===== src/rtl/fix_serializer.sv =====
// fix_serializer: turns a sequence of tag/value fields into a framed FIX byte
// stream: 0x00 marker, "tag=value<SOH>" per field, then "10=ddd<SOH>".
// The checksum covers every body byte from the first tag byte through the last
// body SOH, and is computed on the fly.
// Optional build macro FIX_SER_CKSUM_INJ_EN adds err_inject, which flips bit 0
// of the transmitted checksum so that a receiver's bad-checksum path can be
// exercised.
module fix_serializer #(
   parameter int DATA_WIDTH  = 8,
   parameter int TAG_WIDTH   = 24,
   parameter int VALUE_WIDTH = 21*8,
   parameter int LEN_WIDTH   = 5
) (
   input  logic                   clk,
   input  logic                   rst,
   input  logic                   fld_valid,
   output logic                   fld_ready,
   input  logic [TAG_WIDTH-1:0]   fld_tag,
   input  logic [VALUE_WIDTH-1:0] fld_value,
   input  logic [LEN_WIDTH-1:0]   fld_len,
   input  logic                   fld_last,
`ifdef FIX_SER_CKSUM_INJ_EN
   input  logic                   err_inject,
`endif
   output logic [DATA_WIDTH-1:0]  tx_data,
   output logic                   tx_valid,
   input  logic                   tx_ready,
   output logic                   busy,
   output logic                   msg_done,
   output logic [7:0]             cksum
);

   localparam logic [3:0] S_IDLE = 4'd0;
   localparam logic [3:0] S_PRE  = 4'd1;
   localparam logic [3:0] S_TAG  = 4'd2;
   localparam logic [3:0] S_EQ   = 4'd3;
   localparam logic [3:0] S_VAL  = 4'd4;
   localparam logic [3:0] S_SOH  = 4'd5;
   localparam logic [3:0] S_WAIT = 4'd6;
   localparam logic [3:0] S_CKT  = 4'd7;
   localparam logic [3:0] S_CKD  = 4'd8;
   localparam logic [3:0] S_CKS  = 4'd9;

   localparam logic [LEN_WIDTH-1:0] MAX_LEN = LEN_WIDTH'(21);
   localparam logic [LEN_WIDTH-1:0] ONE     = LEN_WIDTH'(1);
   localparam logic [LEN_WIDTH-1:0] TWO     = LEN_WIDTH'(2);

   logic [3:0]             state;
   logic [TAG_WIDTH-1:0]   tag_r;
   logic [VALUE_WIDTH-1:0] val_r;
   logic [LEN_WIDTH-1:0]   len_r;
   logic                   last_r;
   logic                   inj_r;
   logic [LEN_WIDTH-1:0]   cnt;      // index of the byte currently presented within its group
   logic [7:0]             acc;
   logic [7:0]             cs_frz;
   logic [3:0]             dig_h, dig_t, dig_o;
   logic [7:0]             cs_fin;
   logic [LEN_WIDTH-1:0]   len_c;
   logic                   hs;

   // Index of the first tag byte to send: leading zero bytes are skipped, byte 0 always goes.
   function automatic logic [LEN_WIDTH-1:0] first_idx(input logic [TAG_WIDTH-1:0] t);
      if (t[23:16] != 8'h00)     return TWO;
      else if (t[15:8] != 8'h00) return ONE;
      else                       return '0;
   endfunction

   function automatic logic [7:0] tag_byte(input logic [TAG_WIDTH-1:0] t, input logic [LEN_WIDTH-1:0] i);
      return 8'(t >> (8 * i));
   endfunction

   function automatic logic [7:0] val_byte(input logic [VALUE_WIDTH-1:0] v, input logic [LEN_WIDTH-1:0] i);
      return 8'(v >> (8 * i));
   endfunction

   assign fld_ready = (state == S_IDLE) || (state == S_WAIT);
   assign busy      = (state != S_IDLE);
   assign hs        = tx_valid && tx_ready;
   assign len_c     = (fld_len > MAX_LEN) ? MAX_LEN : fld_len;

   // Final checksum as it stands on the last body SOH handshake (that SOH included).
   always_comb begin
      cs_fin = acc + tx_data[7:0];
`ifdef FIX_SER_CKSUM_INJ_EN
      cs_fin = cs_fin ^ {7'b0, inj_r};
`endif
   end

   // Byte sequencer: the state names the byte currently presented; each handshake loads the next one.
   always_ff @(posedge clk or posedge rst) begin
      if (rst) begin
         state    <= S_IDLE;
         tx_data  <= '0;
         tx_valid <= 1'b0;
         msg_done <= 1'b0;
         cksum    <= '0;
         acc      <= '0;
         cs_frz   <= '0;
         dig_h    <= '0;
         dig_t    <= '0;
         dig_o    <= '0;
         tag_r    <= '0;
         val_r    <= '0;
         len_r    <= '0;
         last_r   <= 1'b0;
         inj_r    <= 1'b0;
         cnt      <= '0;
      end else begin
         msg_done <= 1'b0;
         if (fld_ready) begin
            if (fld_valid) begin
               tag_r    <= fld_tag;
               val_r    <= fld_value;
               len_r    <= len_c;
               last_r   <= fld_last;
`ifdef FIX_SER_CKSUM_INJ_EN
               if (fld_last) inj_r <= err_inject;
`endif
               tx_valid <= 1'b1;
               if (state == S_IDLE) begin
                  state   <= S_PRE;
                  tx_data <= '0;
               end else begin
                  state   <= S_TAG;
                  cnt     <= first_idx(fld_tag);
                  tx_data <= DATA_WIDTH'(tag_byte(fld_tag, first_idx(fld_tag)));
               end
            end
         end else if (hs) begin
            if (state == S_TAG || state == S_EQ || state == S_VAL || state == S_SOH)
               acc <= acc + tx_data[7:0];
            case (state)
               S_PRE: begin
                  state   <= S_TAG;
                  cnt     <= first_idx(tag_r);
                  tx_data <= DATA_WIDTH'(tag_byte(tag_r, first_idx(tag_r)));
               end
               S_TAG: begin
                  if (cnt == '0) begin
                     state   <= S_EQ;
                     tx_data <= DATA_WIDTH'(8'h3D);
                  end else begin
                     cnt     <= cnt - ONE;
                     tx_data <= DATA_WIDTH'(tag_byte(tag_r, cnt - ONE));
                  end
               end
               S_EQ: begin
                  if (len_r == '0) begin
                     state   <= S_SOH;
                     tx_data <= DATA_WIDTH'(8'h01);
                  end else begin
                     state   <= S_VAL;
                     cnt     <= len_r - ONE;
                     tx_data <= DATA_WIDTH'(val_byte(val_r, len_r - ONE));
                  end
               end
               S_VAL: begin
                  if (cnt == '0) begin
                     state   <= S_SOH;
                     tx_data <= DATA_WIDTH'(8'h01);
                  end else begin
                     cnt     <= cnt - ONE;
                     tx_data <= DATA_WIDTH'(val_byte(val_r, cnt - ONE));
                  end
               end
               S_SOH: begin
                  if (last_r) begin
                     // Freeze the checksum and split it into decimal digits once, here.
                     state   <= S_CKT;
                     cnt     <= TWO;
                     tx_data <= DATA_WIDTH'(8'h31);
                     cs_frz  <= cs_fin;
                     dig_h   <= 4'(cs_fin / 8'd100);
                     dig_t   <= 4'((cs_fin / 8'd10) % 8'd10);
                     dig_o   <= 4'(cs_fin % 8'd10);
                  end else begin
                     state    <= S_WAIT;
                     tx_valid <= 1'b0;
                  end
               end
               S_CKT: begin
                  if (cnt == TWO) begin
                     cnt     <= ONE;
                     tx_data <= DATA_WIDTH'(8'h30);
                  end else if (cnt == ONE) begin
                     cnt     <= '0;
                     tx_data <= DATA_WIDTH'(8'h3D);
                  end else begin
                     state   <= S_CKD;
                     cnt     <= TWO;
                     tx_data <= DATA_WIDTH'({4'h3, dig_h});
                  end
               end
               S_CKD: begin
                  if (cnt == TWO) begin
                     cnt     <= ONE;
                     tx_data <= DATA_WIDTH'({4'h3, dig_t});
                  end else if (cnt == ONE) begin
                     cnt     <= '0;
                     tx_data <= DATA_WIDTH'({4'h3, dig_o});
                  end else begin
                     state   <= S_CKS;
                     tx_data <= DATA_WIDTH'(8'h01);
                  end
               end
               S_CKS: begin
                  state    <= S_IDLE;
                  tx_valid <= 1'b0;
                  msg_done <= 1'b1;
                  cksum    <= cs_frz;
                  acc      <= '0;
               end
               default: begin
                  state    <= S_IDLE;
                  tx_valid <= 1'b0;
               end
            endcase
         end
      end
   end

endmodule

===== config.mk =====
export PLATFORM = asap7
export DESIGN_NAME = fix_serializer
export DESIGN_NICKNAME = d
export VERILOG_FILES = /design/src/rtl/fix_serializer.sv
export SDC_FILE = /design/constraint.sdc
export NUM_CORES = 1
export LEC_CHECK = 0
export BUFFER_PORTS_ARGS = -buffer_cell BUFx2_ASAP7_75t_R
export CORE_MARGIN = 1.2
export CORE_UTILIZATION = 50
export CORNER = TC
export CTS_CLUSTER_DIAMETER = 20
export CTS_CLUSTER_SIZE = 25
export DETAILED_ROUTE_END_ITERATION = 6
export GPL_ROUTABILITY_DRIVEN = 0
export PLACE_DENSITY = 0.77
export SETUP_SLACK_MARGIN = 20.0
export SYNTH_ARGS = -nofsm -noshare
export SYNTH_HDL_FRONTEND = slang
export SYNTH_SLANG_ARGS = --single-unit
export TNS_END_PERCENT = 50

===== constraint.sdc =====
# times in ps, capacitances in fF
create_clock -name clk -period 870 [get_ports clk]
set_clock_uncertainty 10 [all_clocks]
set_input_delay 43.5 -clock clk [delete_from_list [all_inputs] [get_ports clk]]
set_output_delay 43.5 -clock clk [all_outputs]
set_load 3 [all_outputs]

==> results of run 1 <==
layout make-up:
type,instances,area [um^2]
timing repair buffer,653,48.1
inverter,143,6.33
clock buffer,13,3.73
sequential,250,94.8
fill,2374,180
tie,250,10.9
tap,162,4.72
clock inverter,1,0.146
multi-input combinational,1281,132
cells by family after synthesis:
kind of cell	Yosys count	share of synthesized area
compound gates	759	0.341
simple gates	490	0.180
buf+inv	281	0.0679
flops	250	0.389
xor+xnor	27	0.0179
fa+ha+maj	5	0.00300
other cells	1	0.000180
stage by stage:
stage / cells / area [um^2] / total power [mW] / utilization / worst slack [ps]
2_1_floorplan: 2062 / 254 / 2.44 / - / 127
3_3_place_gp: 2322 / 267 / 2.63 / 0.554 / 277
3_5_place_dp: 2322 / 267 / 2.65 / 0.554 / 268
4_1_cts: 2733 / 299 / 2.89 / 0.623 / 239
5_1_grt: 2753 / 301 / 3.00 / 0.626 / 193
6_report: 2753 / 301 / 2.93 / 0.626 / 182
worst max-delay path: cells and delay by family, from the launching register on:
family                 cells  cell delay (ps)
buffers and inverters      4              190
and+or+nand+nor            3              169
AOI/OAI and AO/OA          1               31
DFF                        1              118
final timing paths:
path	from	endpoint	slack [ps]	cells after the start
worst max-delay path	state[3]	val_r[48]	182	8
max in group asynchronous	rst	val_r[55]	643	5
min in group clk	fld_value[93]	val_r[93]	2	4
worst max register to register	state[3]	val_r[48]	182	8
worst min-delay path	rst	cksum[7]	-0.4	4
worst min register to register	tx_valid	tx_valid	46	1
per-layer routing:
layer / vias up / routed length (um) / GRT usage
M2: 11900 / 2180 / 0.301
M4: 261 / 888 / 0.0280
M6: 0 / 5 / 0
M5: 3 / 277 / 0.0294
M1: 7701 / - / -
M3: 2060 / 3720 / 0.304
M7: - / 0 / 0
registers in the layout, indices dropped and copies added (netlist names):
signal / cells
state: 4
acc: 8
cnt: 5
len_r: 5
cs_frz: 8
last_r: 1
tag_r: 24
cksum: 8
tx_valid: 1
dig_h: 2
tx_data: 8
dig_t: 4
val_r: 168
dig_o: 3
msg_done: 1
power by group through the flow:
stage	Combinational [mW]	Clock, mW	Sequential, mW
floorplan	1.71	0	0.725
global placement	1.87	0	0.768
detailed placement	1.88	0	0.769
CTS	1.92	0.206	0.762
global route	2.01	0.214	0.773
finish	1.96	0.206	0.767
layout by cell type, fill, tap and decap left out, drive strengths merged, types with 9 or more instances in the layout:
master     Yosys  final
AO221         22     22
AOI21          9      9
NOR2          17     17
OA22          27     27
TIEHI          1    250
AO32          19     19
INV          143    144
OAI21         23     23
OA21         265    265
AO21         216    216
AND4          11     11
AO22          10     10
AND2          92     92
BUF          138    666
OA222         13     13
OR3           57     57
OR2           11     11
XNOR2         19     19
OAI22         41     41
AND3          43     43
DFFASRHQN    250    250
OA211         98     98
NAND2        243    243
timing repair:
action                                  in CTS  in global routing
hold buffers                               397                 20
endpoints found under the setup margin       0                  0
endpoints found under the hold margin      260                 20
==> impl_metrics.toml, run 1 <==
[clock_network]
cts_buffer_depth = 3
cts_resized = 0
cts_setup_buffers = 0
cts_htree_levels = 1
clk_pin_slew_ps = 18
cts_buffers = 13
cts_num_sinks = 250
root_buffer = "BUFx8"
cts_tree = "done"
clkLatencyLatePin_ps = 88

[global_routing]
grt_pass1_wl_mm = 10.5
grt_overflow = 0
grt_usage = 0.137
grt_max_degree = 157
grt_pass1_vias = 19300

[pwr]
power_frac_clock = 0.070
p_int_mw = 1.65
power.density_nw_per_um2 = 9740
power_frac_comb = 0.668
power_switching_share = 0.437
leakage_nw = 215
seqPwrFrac = 0.262
p_sw_mw = 1.28
vdd_drop_max_uv = 8980

[logic_synthesis]
yosys-top-cells-area = "DFFASRHQNx1 39%, OA21x2 11%, NAND2x1 8.7%"
synth_top_flop_cell = "DFFASRHQNx1"
synth_top_area_frac = 0.389
synth.avg_cell_area_um2 = 0.134
ys.warnings.count = 1
synth_cells = 1813
yosysUniqueCellTypes = 49
synth_common_cells = "265 x OA21x2, 250 x DFFASRHQNx1, 242 x NAND2x1, 215 x AO21x1, 142 x INVx1"
ys_seq_area_frac = 0.389
ys_seq_elements = 250
yosys.area.top_type = "DFFASRHQNx1"
yosysMostFrequentCell = "OA21x2"
synthArstFlopShare = 1.00
synth_area_um2 = 243

[timing]
finalHoldViolations = 3
timing.final.crit_share = 0.791
finalCriticalPeriod_ps = 688
rsz0062_at_grt = "false"
setup_viol = 0
finalSetupTns_ps = 0
fmaxAchievable_mhz = 1450
slew_viol_final = 70
maxSlewHeadroom = -0.147
whs_ps = -0.356
worst_pin_slew_ps = 367

[setup_path]
crit_slowest_cell = "DFFASRHQNx1"
crit_path_frequent_cell = "NAND2x1"
crit_fanout = 134
crit_path_end_kind = "flop"
cp-start-kind = "flop"
crit_type = "reg2reg"
cp_data_arrival_time_ps = 741
max_stage_delay_ps = 118
crit_chain = "INVx1 > OR3x1 > INVx2 > BUFx3 > NAND2x1 > BUFx6f > NAND2x1 > OA21x2"
crit_required_ps = 923

[die]
num_rows = 81
die_area_um2 = 598
start_util = 0.506
die_x_um = 24.5
die_y_um = 24.5
io_pins = 222
core_area_um2 = 481

[routing]
vias = 21900
drtPass1Iterations = 5
drt_iter0_drc = 753
routed_via_density = 7.96
ant_nets = 0
routedWlPerCell_um = 2.57
post-route-drc-count = 0
wl_mm = 7.07

[cells_and_area]
drive_above_1_share = 0.470
antenna_cells = 0
final_nets = 2795
areaGrowthSynthToFinish_pct = 23.6

[placed_design]
port-buffer-count = 221
hpwl_mm = 4.80

[job]
cap_violations = 0

[run_status]
status = "complete, but fails checks"
violations = "hold timing, slew limit"

[hold_path]
hp-class = "in2async"
No activity file was read; power rests on OpenSTA's default activity.
==> run 2: changes to the inputs <==
--- a/config.mk
+++ b/config.mk
@@ -13,7 +13,7 @@
 export CTS_CLUSTER_SIZE = 25
 export DETAILED_ROUTE_END_ITERATION = 6
 export GPL_ROUTABILITY_DRIVEN = 0
-export PLACE_DENSITY = 0.77
+export PLACE_DENSITY = 0.79
 export SETUP_SLACK_MARGIN = 20.0
 export SYNTH_ARGS = -nofsm -noshare
 export SYNTH_HDL_FRONTEND = slang
==> constraint.sdc (replaced) <==
# times in ps, capacitances in fF
create_clock -name clk -period 560 [get_ports clk]
set_clock_uncertainty 10 [all_clocks]
set_input_delay 28 -clock clk [delete_from_list [all_inputs] [get_ports clk]]
set_output_delay 28 -clock clk [all_outputs]
set_load 3 [all_outputs]
==> impl_metrics.toml, run 2 (same netlist as run 1, synthesis figures left out) <==
[cells_and_area]
largest_register = "val_r"
mostFrequentLayoutCells = "823 x BUFx2, 265 x OA21x2, 250 x DFFASRHQNx1, 250 x TIEHIx1, 242 x NAND2x1"
areaGrowthSynthToFinish_pct = 30.0
final_common_cell = "BUFx2"
largest_reg_flops = 168
reg_top3 = "val_r (168), tag_r (24)"
drive_above_1_share = 0.509
fillCellCount = 2198
antenna_cells = 0
final_nets = 2999
final_cells = 2957

[setup_path]
crit_fanout = 8
crit_type = "reg2reg"
crit_path_end_kind = "flop"
rr_worst_depth = 12
cp-start-kind = "flop"
crit_required_ps = 627
cp_data_arrival_time_ps = 589

[timing]
fmaxAchievable_mhz = 1920
slew_viol_final = 0
whs_ps = 3.32
worst_pin_slew_ps = 290
maxSlewHeadroom = 0.0930
finalSetupTns_ps = 0
finalHoldViolations = 0
rsz0062_at_grt = "false"
setup_viol = 0
timing.final.crit_share = 0.932
finalCriticalPeriod_ps = 522

[clock_network]
cts_htree_levels = 1
cts_buffers = 13
cts_tree = "done"
clkLatencyLatePin_ps = 87
cts_num_sinks = 250
clk_pin_slew_ps = 23
cts_buffer_depth = 3
root_buffer = "BUFx8"
cts_resized = 0

[die]
die_x_um = 24.5
die_area_um2 = 598
start_util = 0.506
num_rows = 81
core_area_um2 = 481
die_y_um = 24.5
io_pins = 222

[pwr]
power.density_nw_per_um2 = 15300
vdd_drop_max_uv = 13700
leakage_nw = 233
power.total_mw = 4.85

[routing]
wl_m2_mm = 2.14
m4_length_mm = 1.02
routed_via_density = 7.76
post-route-drc-count = 0
routedWlPerCell_um = 2.52
vias = 22900
dr_wl_m3_mm = 3.96
drtPass1Iterations = 4
drt_iter0_drc = 724
ant_nets = 0
routed.top_layer = "M7"
wl_mm = 7.46

[placed_design]
dpl.cell_count = 2341
hpwl_mm = 4.86
port-buffer-count = 221

[global_routing]
grt_pass1_vias = 20200
grt_usage = 0.141
grt_pass1_wl_mm = 10.8
grt_max_degree = 108
grt_overflow = 0

[run_status]
status = "finished, final reports clean"

[job]
cap_violations = 0

[hold_path]
whs_path_depth = 5
hp-class = "in2reg"
-- run 2: stage by stage --
stage	cell area [um^2]	util	setup WS [ps]
6_report	316	0.658	38.3
5_1_grt	316	0.658	22.4
3_3_place_gp	269	0.559	61.8
2_1_floorplan	254	-	81.0
3_5_place_dp	269	0.559	50.0
4_1_cts	307	0.639	46.5
-- run 2: timing repair --
item,4_1_cts,5_1_grt
hold buffers,474,128
setup buffers,0,0
endpoints found under the hold margin,287,132
-- run 2: critical path: stages (launching register included) --
cell         delay [ps]
DFFASRHQNx1          79
OR2x2                35
FAx1                 39
INVx1                22
OA21x2               28
AO221x1              43
NAND2x1              45
OA21x2               40
AO22x1               27
AOI221x1             48
AND2x2               41
AND2x2               20
AO221x2              33
-- run 2: area by class of cell --
cell class	count	area, um^2	area share
clock buffers	13	3.73	0.0118
inverters	143	6.36	0.0201
flip-flops and latches	250	94.8	0.300
repair buffers	857	63.6	0.201
well taps	162	4.72	0.0149
tie cells	250	10.9	0.0346
multi-input cells	1281	132	0.417
clock inverters	1	0.146	0.000461
-- run 2: final timing paths --
| path | start | to | slack [ps] |
|---|---|---|---|
| max | tx_data[0] | dig_o[3] | 38 |
| min | fld_value[36] | val_r[36] | 3 |
| max reg2reg | tx_data[0] | dig_o[3] | 38 |
| min reg2reg | tx_valid | tx_valid | 47 |
| max in group asynchronous | rst | val_r[50] | 359 |
| min in group asynchronous | rst | tag_r[15] | 5 |
-- run 2: routing by layer --
| layer | GRT usage | vias up |
|---|---|---|
| M4 | 0.0334 | 329 |
| M6 | 0 | 2 |
| M7 | 0 | - |
| M3 | 0.318 | 2295 |
| M5 | 0.0315 | 6 |
| M1 | - | 8109 |
| M2 | 0.300 | 12200 |
-- run 2: where the power goes --
| part | internal, mW | switching, mW | total [mW] |
|---|---|---|---|
| combinational | 1.71 | 1.62 | 3.33 |
| clock | 0.144 | 0.178 | 0.322 |
| sequential | 0.907 | 0.287 | 1.19 |
| total | 2.76 | 2.08 | 4.85 |
==> run 3: changes to the inputs <==
--- a/config.mk
+++ b/config.mk
@@ -6,6 +6,7 @@
 export NUM_CORES = 1
 export LEC_CHECK = 0
 export BUFFER_PORTS_ARGS = -buffer_cell BUFx2_ASAP7_75t_R
+export CORE_ASPECT_RATIO = 1.2
 export CORE_MARGIN = 1.2
 export CORE_UTILIZATION = 50
 export CORNER = TC
@@ -13,7 +14,7 @@
 export CTS_CLUSTER_SIZE = 25
 export DETAILED_ROUTE_END_ITERATION = 6
 export GPL_ROUTABILITY_DRIVEN = 0
-export PLACE_DENSITY = 0.79
+export PLACE_DENSITY = 0.77
 export SETUP_SLACK_MARGIN = 20.0
 export SYNTH_ARGS = -nofsm -noshare
 export SYNTH_HDL_FRONTEND = slang
==> impl_metrics.toml, run 3 (same netlist as run 1, synthesis figures left out) <==
[global_routing]
grt_max_degree = 101
grt_usage = 0.141
grt_pass1_vias = 20200
grt_pass1_wl_mm = 10.9
grt_overflow = 0

[timing]
maxSlewHeadroom = 0.0320
slew_viol_final = 0
rsz0062_at_grt = "false"
layout_setup_ws_ps = 39.6
fmaxAchievable_mhz = 1920
timing.final.crit_share = 0.929
worst_pin_slew_ps = 310
finalSetupTns_ps = 0
finalHoldViolations = 0
finalCriticalPeriod_ps = 520
whs_ps = 2.45
setup_viol = 0

[placed_design]
pre_cts_slack_ps = 54.8
hpwl_mm = 4.90
place_area_um2 = 269
port-buffer-count = 221
dpl.cell_count = 2354

[setup_path]
cp-start-kind = "flop"
crit_required_ps = 522
cp_data_arrival_time_ps = 482
crit_path_end_kind = "output pin"
crit_fanout = 72
crit_type = "reg2out"

[routing]
dr_wl_m3_mm = 3.99
vias = 22700
routed.top_layer = "M5"
wl_mm = 7.42
routed_via_density = 7.65
m4_length_um = 968
ant_nets = 0
drtPass1Iterations = 4
routedWlPerCell_um = 2.50
wl_m2_mm = 2.12
post-route-drc-count = 0
drt_iter0_drc = 731

[die]
start_util = 0.510
die_area_um2 = 599
die_y_um = 26.6
core_area_um2 = 477
die_x_um = 22.5
io_pins = 222
num_rows = 88

[clock_network]
clkLatencyLatePin_ps = 85
cts_tree = "done"
cts_htree_levels = 1
cts_buffers = 13
cts_num_sinks = 250
cts_setup_buffers = 0
root_buffer = "BUFx8"
cts_buffer_depth = 3
clk_pin_slew_ps = 19

[pwr]
leakage_nw = 232
vdd_drop_max_uv = 7700
power.total_mw = 4.84
power.density_nw_per_um2 = 15300

[cells_and_area]
final_common_cell = "BUFx2"
final_cells = 2964
largest_register = "val_r"
final_nets = 2993
areaGrowthSynthToFinish_pct = 29.9
largest_reg_flops = 168
mostFrequentLayoutCells = "818 x BUFx2, 265 x OA21x2, 250 x DFFASRHQNx1, 250 x TIEHIx1, 242 x NAND2x1"
antenna_cells = 0
reg_top3 = "val_r (168), tag_r (24)"
final_util = 0.662
drive_above_1_share = 0.508
fin_area_um2 = 316

[run_status]
status = "finished, final reports clean"

[job]
cap_violations = 0

[hold_path]
hp-class = "in2reg"
[run 3: cell count changes in the layout (fill, tap and decap cells not counted), sizes merged]
cell / previous run / this run
BUF: 870 / 864
INV: 144 / 143
[run 3: power breakdown]
| group | switching, mW | total, mW | internal [mW] |
|---|---|---|---|
| registers | 0.279 | 1.19 | 0.907 |
| logic | 1.63 | 3.34 | 1.71 |
| clock network | 0.175 | 0.317 | 0.142 |
[run 3: final cells by class]
type | count | area [um^2]
tie | 250 | 10.9
inverter | 143 | 6.36
clock buffer | 13 | 3.73
fill | 2295 | 161
multi-input combinational | 1281 | 132
sequential | 250 | 94.8
timing repair buffer | 851 | 63.1
tap | 176 | 5.13
[run 3: repair_timing]
action                                  in CTS  in global routing
endpoints found under the setup margin       0                  1
hold buffers                               474                123
hold endpoints to repair                   302                 48
gates resized for setup                      0                  1
[run 3: critical path, cell delays in order, from the launching register on]
cell,delay [ps]
DFFASRHQNx1,94
XNOR2x2,42
INVx1,11
OR3x1,66
INVx2,30
BUFx4,76
BUFx2,51
[run 3: layer usage]
metal  vias up  track usage
M4         276       0.0277
M7           -            0
M1        8096            -
M5           0       0.0423
M3        2163        0.317
M2       12200        0.296
M6           0            0
[run 3: final timing paths]
path                             from   endpoint  slack, ps  cells after the start
max                          state[2]  fld_ready         40                      6
min                        fld_len[4]   len_r[0]          2                      4
max reg2reg                tx_data[0]   dig_o[3]         43                     12
min reg2reg                  tx_valid   tx_valid         47                      1
max in group asynchronous         rst   len_r[4]        326                      6
min in group asynchronous         rst   msg_done          5                      5
